===== config.mk =====
export PLATFORM = asap7
export DESIGN_NAME = mem_arbiter
export DESIGN_NICKNAME = d
export VERILOG_FILES = /design/src/rtl/mem_arbiter.sv
export SDC_FILE = /design/constraint.sdc
export NUM_CORES = 1
export LEC_CHECK = 0
export BUFFER_PORTS_ARGS = -buffer_cell BUFx2_ASAP7_75t_R
export CORE_AREA = 2 2 16.2 16.4
export CORNER = TC
export CTS_CLUSTER_DIAMETER = 15
export DETAILED_ROUTE_END_ITERATION = 8
export DIE_AREA = 0 0 18.2 18.4
export GPL_TIMING_DRIVEN = 0
export PLACE_DENSITY = 0.76
export SYNTH_ARGS = -nofsm -noshare
export SYNTH_HDL_FRONTEND = slang
export SYNTH_SLANG_ARGS = --single-unit

===== constraint.sdc =====
# times in ps, capacitances in fF
create_clock -name clk -period 675 [get_ports clk]
set_input_delay 101.25 -clock clk [delete_from_list [all_inputs] [get_ports clk]]
set_output_delay 101.25 -clock clk [all_outputs]
set_load 0.5 [all_outputs]

===== src/rtl/mem_arbiter.sv =====
// Round-robin arbiter sharing one burst-capable memory between an instruction port and a data port.
// One transaction at a time; reads end with a one-cycle drain that carries the last registered memory word.
module mem_arbiter #(
  parameter int ADDRESS_SIZE = 32,
  parameter int DATA_SIZE    = 32,
  parameter int ACCESS_SIZE  = 2
) (
  input  logic                    clk,
  input  logic                    rst,
  // instruction port
  input  logic                    i_req,
  input  logic                    i_wren,
  input  logic [ADDRESS_SIZE-1:0] i_addr,
  input  logic [ACCESS_SIZE-1:0]  i_acc_size,
  input  logic [DATA_SIZE-1:0]    i_wdata,
  output logic                    i_gnt,
  output logic [DATA_SIZE-1:0]    i_rdata,
  output logic                    i_rvalid,
  output logic                    i_done,
  // data port
  input  logic                    d_req,
  input  logic                    d_wren,
  input  logic [ADDRESS_SIZE-1:0] d_addr,
  input  logic [ACCESS_SIZE-1:0]  d_acc_size,
  input  logic [DATA_SIZE-1:0]    d_wdata,
  output logic                    d_gnt,
  output logic [DATA_SIZE-1:0]    d_rdata,
  output logic                    d_rvalid,
  output logic                    d_done,
  // memory side
  output logic [ADDRESS_SIZE-1:0] mem_addr,
  output logic [ACCESS_SIZE-1:0]  mem_acc_size,
  output logic                    mem_wren,
  output logic                    mem_en,
  output logic [DATA_SIZE-1:0]    mem_d_in,
  input  logic [DATA_SIZE-1:0]    mem_d_out
);

  typedef enum logic [1:0] {
    S_IDLE  = 2'd0,
    S_BURST = 2'd1,
    S_DRAIN = 2'd2
  } state_t;

  state_t                  r_state;
  state_t                  w_next_state;
  logic [4:0]              r_beat;
  logic [4:0]              w_beats;
  logic                    w_last_beat;
  logic                    r_last_d;
  logic                    r_owner_d;
  logic                    r_wren;
  logic [ADDRESS_SIZE-1:0] r_addr;
  logic [ACCESS_SIZE-1:0]  r_size;
  logic                    w_grant;
  logic                    w_win_d;
  logic                    w_gnt;
  logic                    w_rvalid;
  logic                    w_done;
  logic [DATA_SIZE-1:0]    r_i_rdata;
  logic [DATA_SIZE-1:0]    r_d_rdata;

  // Burst length decoded from the latched size code, so mid-burst request changes cannot alter it.
  always_comb begin
    case (r_size[1:0])
      2'b00:   w_beats = 5'd1;
      2'b01:   w_beats = 5'd4;
      2'b10:   w_beats = 5'd8;
      default: w_beats = 5'd16;
    endcase
  end

  assign w_last_beat = (r_beat == (w_beats - 5'd1));

  always_comb begin
    // NOTE: every signal driven here gets a default first, so no branch can leave a latch behind.
    w_next_state = r_state;
    w_grant      = 1'b0;
    w_win_d      = 1'b0;
    w_gnt        = 1'b0;
    w_rvalid     = 1'b0;
    w_done       = 1'b0;
    unique case (r_state)
      S_IDLE: begin
        if (i_req || d_req) begin
          w_grant      = 1'b1;
          // On a tie the port that did not win last time goes first.
          w_win_d      = d_req && (!i_req || !r_last_d);
          w_next_state = S_BURST;
        end
      end
      S_BURST: begin
        w_gnt    = 1'b1;
        w_rvalid = !r_wren && (r_beat != 5'd0);
        if (w_last_beat) begin
          if (r_wren) begin
            w_done       = 1'b1;
            w_next_state = S_IDLE;
          end else begin
            w_next_state = S_DRAIN;
          end
        end
      end
      S_DRAIN: begin
        w_rvalid     = 1'b1;
        w_done       = 1'b1;
        w_next_state = S_IDLE;
      end
      default: w_next_state = S_IDLE;
    endcase
  end

  // NOTE: state registers use non-blocking assignments so every flop samples pre-edge values.
  always_ff @(posedge clk or posedge rst) begin
    if (rst) begin
      r_state <= S_IDLE;
    end else begin
      r_state <= w_next_state;
    end
  end

  always_ff @(posedge clk or posedge rst) begin
    if (rst) begin
      r_beat    <= 5'd0;
      r_last_d  <= 1'b1;
      r_owner_d <= 1'b0;
      r_wren    <= 1'b0;
      r_addr    <= '0;
      r_size    <= '0;
    end else begin
      if (w_grant) begin
        r_owner_d <= w_win_d;
        r_last_d  <= w_win_d;
        r_wren    <= w_win_d ? d_wren     : i_wren;
        r_addr    <= w_win_d ? d_addr     : i_addr;
        r_size    <= w_win_d ? d_acc_size : i_acc_size;
      end
      if ((r_state == S_BURST) && !w_last_beat) begin
        r_beat <= r_beat + 5'd1;
      end else begin
        r_beat <= 5'd0;
      end
    end
  end

  // Read data passes straight through while valid and is held afterwards.
  always_ff @(posedge clk or posedge rst) begin
    if (rst) begin
      r_i_rdata <= '0;
      r_d_rdata <= '0;
    end else begin
      if (i_rvalid) r_i_rdata <= mem_d_out;
      if (d_rvalid) r_d_rdata <= mem_d_out;
    end
  end

  assign i_gnt    = w_gnt    && !r_owner_d;
  assign d_gnt    = w_gnt    &&  r_owner_d;
  assign i_rvalid = w_rvalid && !r_owner_d;
  assign d_rvalid = w_rvalid &&  r_owner_d;
  assign i_done   = w_done   && !r_owner_d;
  assign d_done   = w_done   &&  r_owner_d;
  assign i_rdata  = i_rvalid ? mem_d_out : r_i_rdata;
  assign d_rdata  = d_rvalid ? mem_d_out : r_d_rdata;

  assign mem_addr     = r_addr;
  assign mem_acc_size = r_size;
  assign mem_wren     = r_wren && (r_state == S_BURST);
  assign mem_en       = (r_state == S_BURST) && (r_beat == 5'd0);
  assign mem_d_in     = r_owner_d ? d_wdata : i_wdata;

endmodule

==> results by group, run 1 <==
GRT
  • Grt ovf: 0
  • Largest net degree at the start of global routing: 48
  • Global-route wire length before repair: 3900 um
  • Number of global-route vias before repair: 6995
  • GRT Overall Usage: 9.28%

Critical path
  • R2R Setup Slk: 376 ps
  • Reg2reg start: r_beat[1]
  • CP required: 574 ps
  • Reg-to-reg endpoint: r_d_rdata[2]
  • CP Class: flop to primary output
  • Crit path cell chain: AND5x1, OR4x1, AO21x2, BUFx6f, AO22x2, BUFx2
  • Arrival @ worst endpoint: 373 ps
  • Slowest-stage cell, CP: DFFASRHQNx1
  • CP max FO: 10
  • Worst reg2reg path depth: 5
  • Crit-path max cell delay: 88 ps
  • Crit end category: primary output
  • Worst Setup Start Kind: flop

Layout
  • Finished Cell Area: 122 sq um
  • Fillers: 1127
  • Synth-to-layout area growth: 36.9%
  • Share of layout cells above drive strength 1: 57.0%
  • Nets: 1238
  • Diodes inserted: 0

Drt
  • M2 WL: 890 um
  • M3 WL post-DR: 1110 um
  • Post-route DRC: 0
  • Post-route ant nets: 0
  • Drt pass-1 iters: 4
  • Wire length per cell: 2.27 um
  • Via Count: 7567
  • Iteration-0 DRC Markers: 110
  • Final WL: 2680 um
  • M4 Wirelength: 443 um
  • Via-per-instance ratio: 6.43

Yosys
  • Top FF cell, synth: DFFASRHQNx1
  • Number of synthesized register bits: 108
  • Post-Syn Area per Cell: 0.139 sq um
  • Post-synth top area cell: DFFASRHQNx1
  • Area contributors post-synth: DFFASRHQNx1, AO22x2, AND2x2, AO21x1, INVx1
  • Top cell type's share of synthesized area: 46.0%
  • Syn Inst Count: 641
  • Ys async rst share: 100%
  • Yosys Warn Count: 1
  • Seq/Total Area, Yosys: 46.0%
  • Unique masters post-synth: 31
  • Mapped Area: 89.1 sq um

Clock tree
  • Maximum clock path buffer count: 2
  • H-tree depth: 3
  • Clk root buf: BUFx4
  • Post-CTS Hold Fix Bufs: 0
  • # clock sinks: 108
  • CTS tree: built
  • Worst-path clk slew: 31 ps
  • Setup Fix Bufs, Post-CTS: 0
  • TritonCTS buffer count: 9
  • Post-CTS Resized: 0
  • Worst-Skew Late Latency: 68 ps

Floorplan
  • Starting Density: 44.8%
  • Row cnt: 52
  • Die width: 18.2 um
  • Die height: 18.4 um
  • Die area: 335 sq um
  • Core Area: 199 sq um
  • # IOs: 308

Place
  • PortBufs: 307
  • Detailed placement HPWL: 2250 um
  • GPL Wtd Cong: 0.574
  • Area after DPL: 120 sq um

Flow run
  • Max Cap Viol: 0

Timing
  • RSZ-0062 raised after global routing: no
  • Slew @ Worst Pin: 81.3 ps
  • Fin. max-slew vios: 0
  • Clk_skew: 5.43 ps
  • Period utilization: 70.2%
  • Period minus WS final: 474 ps
  • Setup TNS: 0 ps
  • Relative slew slack: 74.6%
  • Fmax: 2110 MHz
  • Final Setup Violations: 0
  • Final hold vios: 0

Power and ir drop
  • Power Dens Cells: 9310 nW/um^2
  • P_leak: 87.8 nW
  • Peak supply drop: 2.99 mV

Min path
  • Worst hold path class: input pin to async pin

Run status
  • Status: complete, no violations
-- layout make-up --
cell class,count,area [sq um],area share [%]
plain buffers,48,4.10,3.36
clock buffers,12,1.24,1.02
clock inverters,4,0.598,0.490
inverters,106,4.67,3.83
multi-input cells,378,39.3,32.3
flip-flops and latches,108,40.9,33.6
well taps,104,3.03,2.49
tie cells,108,4.72,3.88
repair buffers,309,23.3,19.1
-- cells by family (layout without fill, tap and decap cells) --
group	count (synthesis)	in the layout	synth area share [%]
compound gates	214	214	27.4
xor+xnor	3	3	0.540
buf+inv	154	479	9.81
flops	108	108	46.0
other cells	1	108	0.0491
simple gates	161	161	16.3
-- per-layer routing --
| metal | vias to the layer above | global-route usage [%] | share of wire, % |
|---|---|---|---|
| M6 | 0 | 0 | 0 |
| M5 | 0 | 5.04 | 8.7 |
| M1 | 2861 | - | - |
| M3 | 613 | 16.3 | 41 |
| M7 | - | 0 | 0 |
| M4 | 182 | 6.27 | 17 |
| M2 | 3911 | 18.6 | 33 |
-- how the worst max path moves through the flow --
stage | from | endpoint
2_1_floorplan | rst | r_last_d
5_1_grt | r_beat[1] | d_rdata[5]
4_1_cts | r_beat[1] | d_rdata[5]
6_report | r_beat[1] | d_rdata[5]
3_5_place_dp | r_beat[1] | d_rdata[5]
3_3_place_gp | rst | r_last_d
-- cell usage after synthesis (2+ instances only) --
| library cell | count |
|---|---|
| AO22x1 | 4 |
| INVx1 | 106 |
| NAND2x1 | 39 |
| OA21x2 | 36 |
| OR3x1 | 2 |
| AND4x1 | 2 |
| OAI22x1 | 2 |
| BUFx3 | 6 |
| AND3x1 | 7 |
| OAI21x1 | 5 |
| OR5x1 | 2 |
| BUFx6f | 7 |
| DFFASRHQNx1 | 108 |
| OA211x2 | 35 |
| AO21x2 | 2 |
| NOR2x1 | 3 |
| OR4x1 | 2 |
| AO22x2 | 59 |
| XNOR2x2 | 2 |
| AO21x1 | 69 |
| OR2x2 | 2 |
| AND2x2 | 98 |
| BUFx2 | 35 |
-- sequential cells by signal (all words and copies together) (netlist names) --
name	count
mem_acc_size	2
mem_addr	32
r_beat	5
r_d_rdata	32
r_i_rdata	32
r_last_d	1
r_owner_d	1
r_state	2
r_wren	1
-- critical path: cells and delay by family, from the launching register on --
family,cells,cell delay [ps]
AOI/OAI and AO/OA,2,72
buffers and inverters,2,48
DFF,1,88
and+or+nand+nor,2,92
-- cell usage in the layout (no fill, tap or decap), types with 2 or more instances in the layout --
master / Yosys / layout
BUFx2: 35 / 344
DFFASRHQNx1: 108 / 108
TIEHIx1: 1 / 108
INVx1: 106 / 105
AND2x2: 98 / 98
AO21x1: 69 / 69
AO22x2: 59 / 59
NAND2x1: 39 / 39
OA21x2: 36 / 36
OA211x2: 35 / 35
BUFx4: 0 / 9
BUFx6f: 7 / 7
AND3x1: 7 / 7
BUFx3: 6 / 6
OAI21x1: 5 / 5
AO22x1: 4 / 4
NOR2x1: 3 / 3
OR3x1: 2 / 2
OR2x2: 2 / 2
XNOR2x2: 2 / 2
OR4x1: 2 / 2
AO21x2: 2 / 2
AND4x1: 2 / 2
OR5x1: 2 / 2
OAI22x1: 2 / 2
INVx3: 0 / 2
BUFx24: 0 / 2
-- power breakdown --
group          total (mW)  leakage [nW]  switching [mW]  internal, mW
combinational       0.676          67.1           0.302         0.374
sequential          0.360          18.8          0.0473         0.313
clock              0.0993          1.92          0.0637        0.0356
-- per-stage QoR --
stage	hold WS, ps	power (mW)	cells	setup WS [ps]	utilization (%)
3_3_place_gp	54.1	1.04	1159	34.0	60.0
4_1_cts	42.4	1.14	1177	201	61.4
3_5_place_dp	54.6	1.05	1161	282	60.4
5_1_grt	41.4	1.18	1177	190	61.4
2_1_floorplan	53.3	0.805	748	162	-
6_report	44.0	1.14	1177	201	61.4
No activity file was read; power rests on OpenSTA's default activity.
==> run 2: changes to the inputs <==
Settings changed: PLACE_DENSITY 0.76 to 0.78.
Clock period 675 ps to 390 ps, I/O delays scaled along.
==> run 2 against run 1 <==
Total power rose by 89%. Critical endpoint is now d_rdata[3]. Clock power increased by 81%. Non-clock buffer count grew 43. Largest cell class unchanged. Combinational power up 100%. Cell count is 3.7% higher. The flow now finishes with violations (negative setup slack). Utilization grew 2.9 points.
==> results by group, run 2 (same netlist as run 1, synthesis figures left out) <==
Layout
  • Synth-to-layout area growth: 43.4%
  • Commonest non-fill, non-tap cell in the layout: BUFx2
  • FF/Latch Area: 40.9 sq um (unchanged)
  • Nets: 1282 (+3.6%)
  • Footprint of the multi-input gates: 39.5 sq um (+0.30%)
  • Finished Cell Area: 128 sq um (+4.8%)
  • Most frequent cells in the layout: BUFx2, DFFASRHQNx1, TIEHIx1
  • Post-Layout Cell Count: 1221 (+3.7%)
  • Fillers: 1088 (-3.5%)
  • Share of layout cells above drive strength 1: 59.0% (+2.0 points)
  • Diodes inserted: 0 (unchanged)

Clock tree
  • Worst-path clk slew: 34 ps (+2 ps)
  • H-tree depth: 3 (unchanged)
  • # clock sinks: 108 (unchanged)
  • Post-CTS Hold Fix Bufs: 0 (unchanged)
  • Clk root buf: BUFx4
  • Worst-Skew Late Latency: 69 ps (about the same)
  • Maximum clock path buffer count: 2 (unchanged)
  • TritonCTS buffer count: 9 (unchanged)
  • CTS tree: built

Critical path
  • R2R Setup Slk: 104 ps (-272 ps)
  • Reg2reg start: r_beat[4]
  • Worst reg2reg path depth: 7 (+2)
  • CP max FO: 8 (-2)
  • CP required: 332 ps (-242 ps)
  • Worst Setup Start Kind: flop
  • Reg-to-reg endpoint: r_d_rdata[3]
  • CP Class: flop to primary output
  • Arrival @ worst endpoint: 344 ps (-29 ps)
  • Crit end category: primary output

Place
  • GPL Wtd Cong: 0.579 (+0.82%)
  • Detailed placement HPWL: 2270 um (+0.85%)
  • Dpl ws: 42.0 ps (-240 ps)
  • # placed instances: 1161 (unchanged)
  • PortBufs: 307 (unchanged)
  • Area after DPL: 120 sq um (about the same)

Floorplan
  • Die area: 335 sq um (unchanged)
  • Die width: 18.2 um (unchanged)
  • Row cnt: 52 (unchanged)
  • Core Area: 199 sq um (unchanged)
  • # IOs: 308 (unchanged)
  • Die height: 18.4 um (unchanged)
  • Starting Density: 44.8% (unchanged)

GRT
  • Largest net degree at the start of global routing: 47 (-2.1%)
  • GR Util M2: 19.9% (+1.2 points)
  • M4 Track Usage GR: 5.75% (-0.52 points)
  • Global-route wire length before repair: 3960 um (+1.5%)
  • Busiest grt layer: M2
  • Number of global-route vias before repair: 7088 (+1.3%)
  • M3 usage in global routing: 16.0% (-0.34 points)
  • GRT Overall Usage: 9.41% (+0.13 points)
  • Grt ovf: 0 (unchanged)

Timing
  • Fin. max-slew vios: 0 (unchanged)
  • Slew @ Worst Pin: 108 ps (+26.3 ps)
  • Period minus WS final: 402 ps
  • Period utilization: 103%
  • RSZ-0062 raised after global routing: yes
  • Setup TNS: -486 ps (-486 ps)
  • Hold_ws: 7.86 ps (-36.1 ps)
  • Final Setup Violations: 64 (+64)
  • Fin worst setup slack: -12.2 ps (-213 ps)
  • Clk_skew: 4.83 ps (-0.596 ps)
  • Final hold vios: 0 (unchanged)
  • Fmax: 2490 MHz
  • Relative slew slack: 66.4% (-8.2 points)

Drt
  • Iteration-0 DRC Markers: 169 (+54%)
  • Final WL: 2800 um (+4.6%)
  • Drt pass-1 iters: 4 (unchanged)
  • Via-per-instance ratio: 6.48 (+0.87%)
  • Via Count: 7918 (+4.6%)
  • Post-route ant nets: 0 (unchanged)
  • Wire length per cell: 2.29 um (+0.83%)
  • Post-route DRC: 0 (unchanged)

Run status
  • Status: complete, but fails checks
  • Failing checks: negative setup slack

Power and ir drop
  • P_leak: 97.1 nW (+11%)
  • Power Dens Cells: 16800 nW/um^2 (+80%)
  • Peak supply drop: 5.66 mV (+89%)

Min path
  • Worst hold path class: input pin to async pin

Flow run
  • Max Cap Viol: 0 (unchanged)
[run 2: changes by cell type in the layout (fill, tap and decap cells not counted), moves of 2 or more]
| cell | previous run | this run |
|---|---|---|
| CKINVDCx6p67 | 0 | 2 |
| INVx1 | 105 | 103 |
| INVx2 | 0 | 2 |
| BUFx2 | 344 | 280 |
| BUFx6f | 7 | 13 |
| BUFx3 | 6 | 104 |
[run 2: worst max-delay path: stages, from the launching register on]
cell	delay, ps
DFFASRHQNx1	65
AND5x1	33
OR4x2	49
AO21x2	48
BUFx6f	29
AO22x2	29
BUFx3	19
[run 2: per-layer routing]
layer | vias up | wire length (um)
M4 | 178 | 441
M7 | - | 0
M1 | 2950 | -
M3 | 668 | 1170
M6 | 0 | 0
M5 | 0 | 241
M2 | 4122 | 947
[run 2: metrics by stage]
step                      total power, mW  utilization (%)
after global routing                 2.23             64.3
after global placement               1.80             60.0
after floorplan                      1.39                -
after CTS                            2.01             62.0
after detailed placement             1.82             60.4
final                                2.15             64.3
[run 2: how the worst max path moves through the flow]
| stage | start | end | cells after the start |
|---|---|---|---|
| after global routing | r_beat[4] | d_rdata[1] | 6 |
| after floorplan | r_beat[1] | d_rdata[22] | 5 |
| final | r_beat[4] | d_rdata[3] | 6 |
| after global placement | r_beat[1] | i_rdata[29] | 6 |
| after CTS | r_beat[0] | d_rdata[3] | 7 |
| after detailed placement | r_beat[1] | i_rdata[29] | 6 |
[run 2: report_power, final]
group          internal (mW)  total, mW  switching (mW)
Clock                 0.0556      0.180           0.124
Sequential             0.541      0.618          0.0774
Combinational          0.783       1.35           0.565
Total                   1.38       2.15           0.767
[run 2: what timing repair did]
action | 4_1_cts | 5_1_grt
endpoints found under the setup margin | 66 | 82
setup buffers | 5 | 35
gates resized for setup | 7 | 73
pin swaps | 4 | 35
gates cloned | 1 | 4
[run 2: cell type report]
| class | instances | share of cell area [%] |
|---|---|---|
| flip-flops and latches | 108 | 32.1 |
| clock buffers | 9 | 0.719 |
| plain buffers | 47 | 3.22 |
| multi-input cells | 379 | 30.9 |
| tie cells | 108 | 3.70 |
| well taps | 104 | 2.37 |
| repair buffers | 353 | 22.1 |
| inverters | 106 | 3.68 |
| clock inverters | 7 | 1.29 |
==> run 3: changes to the inputs <==
Settings changed: BUFFER_PORTS_ARGS -buffer_cell BUFx2_ASAP7_75t_R to -buffer_cell BUFx3_ASAP7_75t_R, CTS_CLUSTER_SIZE set to 40.
==> run 3 against run 2 <==
The flow still finishes with violations (negative setup slack). Via count about the same. Die area unchanged. Cell count increased by 1.2%. Critical path depth increased by 1. Flip-flop and latch count unchanged. Sequential share of layout area decreased by 1.2 points. Sequential power about the same. Routed wire length increased by 2.1%. Global-route usage increased by 0.18 points. Total power increased by 4.6%. Combinational power increased by 7%. Critical path type unchanged. Critical endpoint is now i_rdata[27].
==> results by group, run 3 (same netlist as run 1, synthesis figures left out) <==
Run status
  • Status: complete, but fails checks
  • Failing checks: negative setup slack

Critical path
  • Arrival @ worst endpoint: 350 ps (+6 ps)
  • Crit end category: primary output
  • Reg-to-reg endpoint: r_i_rdata[10]
  • CP Class: flop to primary output
  • Worst reg2reg path depth: 6 (-1)
  • Reg2reg start: r_beat[3]
  • R2R Setup Slk: 98 ps (-6 ps)
  • Worst Setup Start Kind: flop
  • CP max FO: 5 (-3)
  • CP required: 332 ps (about the same)

Layout
  • Synth-to-layout area growth: 49.0%
  • Most frequent cells in the layout: BUFx3, DFFASRHQNx1, TIEHIx1
  • Utilization after layout: 66.8% (+2.5 points)
  • Nets: 1297 (+1.2%)
  • Share of layout cells above drive strength 1: 59.5% (+0.54 points)
  • Diodes inserted: 0 (unchanged)
  • Commonest non-fill, non-tap cell in the layout: BUFx3

Place
  • Dpl ws: 40.4 ps (-1.67 ps)
  • Detailed placement HPWL: 2310 um (+1.9%)
  • PortBufs: 307 (unchanged)
  • GPL Wtd Cong: 0.583 (+0.80%)

Power and ir drop
  • Peak supply drop: 5.31 mV (-6.3%)
  • Power Dens Cells: 16900 nW/um^2 (+0.70%)
  • P_leak: 108 nW (+11%)

Drt
  • Drt pass-1 iters: 4 (unchanged)
  • Via-per-instance ratio: 6.40 (-1.3%)
  • Final WL: 2860 um (+2.1%)
  • Via Count: 7912 (-0.076%)
  • Iteration-0 DRC Markers: 120 (-29%)
  • Wire length per cell: 2.31 um (+0.90%)
  • Post-route DRC: 0 (unchanged)
  • Post-route ant nets: 0 (unchanged)

GRT
  • GRT Overall Usage: 9.59% (+0.18 points)
  • Global-route wire length before repair: 4010 um (+1.3%)
  • Number of global-route vias before repair: 6962 (-1.8%)
  • Largest net degree at the start of global routing: 35 (-26%)
  • Grt ovf: 0 (unchanged)

Clock tree
  • Maximum clock path buffer count: 2 (unchanged)
  • Worst-path clk slew: 34 ps (about the same)
  • Clk root buf: BUFx4
  • TritonCTS buffer count: 9 (unchanged)
  • H-tree depth: 3 (unchanged)
  • # clock sinks: 108 (unchanged)
  • Worst-Skew Late Latency: 69 ps (about the same)
  • CTS tree: built

Timing
  • Period minus WS final: 409 ps (+6.44 ps)
  • Final hold vios: 0 (unchanged)
  • RSZ-0062 raised after global routing: yes
  • Final Setup Violations: 64 (unchanged)
  • Period utilization: 105% (+1.7 points)
  • Fin worst setup slack: -18.6 ps (-6.44 ps)
  • Fmax: 2450 MHz (-1.6%)
  • Clk_skew: 6.12 ps (+1.29 ps)
  • Fin. max-slew vios: 0 (unchanged)
  • Slew @ Worst Pin: 78.0 ps (-29.7 ps)
  • Relative slew slack: 75.6% (+9.3 points)
  • Hold_ws: 7.92 ps (+0.0572 ps)

Floorplan
  • Starting Density: 44.8% (unchanged)
  • # IOs: 308 (unchanged)
  • Row cnt: 52 (unchanged)
  • Die width: 18.2 um (unchanged)
  • Core Area: 199 sq um (unchanged)
  • Die area: 335 sq um (unchanged)
  • Die height: 18.4 um (unchanged)

Min path
  • Worst Hold Path Cells: 3
  • Hold path endpoint: r_i_rdata[15]
  • Hold Crit Start: mem_d_out[15]
  • Worst hold path class: input pin to flop

Flow run
  • Max Cap Viol: 0 (unchanged)
[run 3: cell count changes in the layout (fill, tap and decap cells not counted), moves of 2 or more]
cell,before,now
BUFx16f,1,3
BUFx3,104,361
CKINVDCx6p67,2,0
BUFx2,280,35
[run 3: metrics by stage]
| stage | power, mW | area [sq um] | instances | setup TNS, ps |
|---|---|---|---|---|
| after floorplan | 1.39 | 93.7 | 748 | 0 |
| after global placement | 1.91 | 124 | 1159 | 0 |
| after detailed placement | 1.92 | 125 | 1162 | 0 |
| after CTS | 2.11 | 128 | 1186 | -1312 |
| after global routing | 2.33 | 133 | 1236 | -1687 |
| final | 2.25 | 133 | 1236 | -863 |
[run 3: metal layers]
| metal | global-route usage (%) | vias up | wire (um) |
|---|---|---|---|
| M1 | - | 2983 | - |
| M2 | 20.2 | 4082 | 975 |
| M6 | 0 | 0 | 0 |
| M5 | 5.29 | 2 | 233 |
| M3 | 16.5 | 666 | 1200 |
| M4 | 6.00 | 179 | 454 |
| M7 | 0 | - | 0 |
[run 3: layout make-up]
type                       instances  area (sq um)
timing repair buffer             367          33.1
tie                              108          4.72
clock inverter                     7          1.57
clock buffer                       9         0.919
buffer                            47          4.11
fill                            1051          65.9
inverter                         106          4.71
tap                              104          3.03
multi-input combinational        380          39.5
sequential                       108          40.9
[run 3: timing repair]
| item | in CTS | in global routing |
|---|---|---|
| endpoints found under the setup margin | 66 | 77 |
| gates cloned | 2 | 6 |
| hold buffers | 1 | 0 |
| setup buffers | 5 | 45 |
| endpoints found under the hold margin | 16 | 0 |
| gates resized for setup | 8 | 17 |
| pin swaps | 4 | 45 |
[run 3: how the worst max path moves through the flow]
stage	startpoint	to	slack, ps	cells past startpoint
after floorplan	r_beat[1]	d_rdata[22]	80	5
after global placement	r_beat[1]	i_rdata[30]	44	6
after detailed placement	r_beat[1]	d_rdata[5]	40	6
after CTS	r_beat[0]	d_rdata[5]	-25	7
after global routing	r_beat[3]	i_rdata[27]	-31	7
final	r_beat[3]	i_rdata[27]	-19	7
[run 3: worst max-delay path: stages (launching register included)]
cell         delay, ps
DFFASRHQNx1         66
AND5x1              34
OR4x2               57
BUFx3               25
AO21x2              30
BUFx6f              22
AO22x2              28
BUFx3               18
[run 3: power breakdown]
| part | switching, mW | internal (mW) | leakage, nW |
|---|---|---|---|
| Clock | 0.124 | 0.0552 | 2.07 |
| Sequential | 0.0777 | 0.541 | 18.8 |
| Combinational | 0.581 | 0.868 | 86.8 |
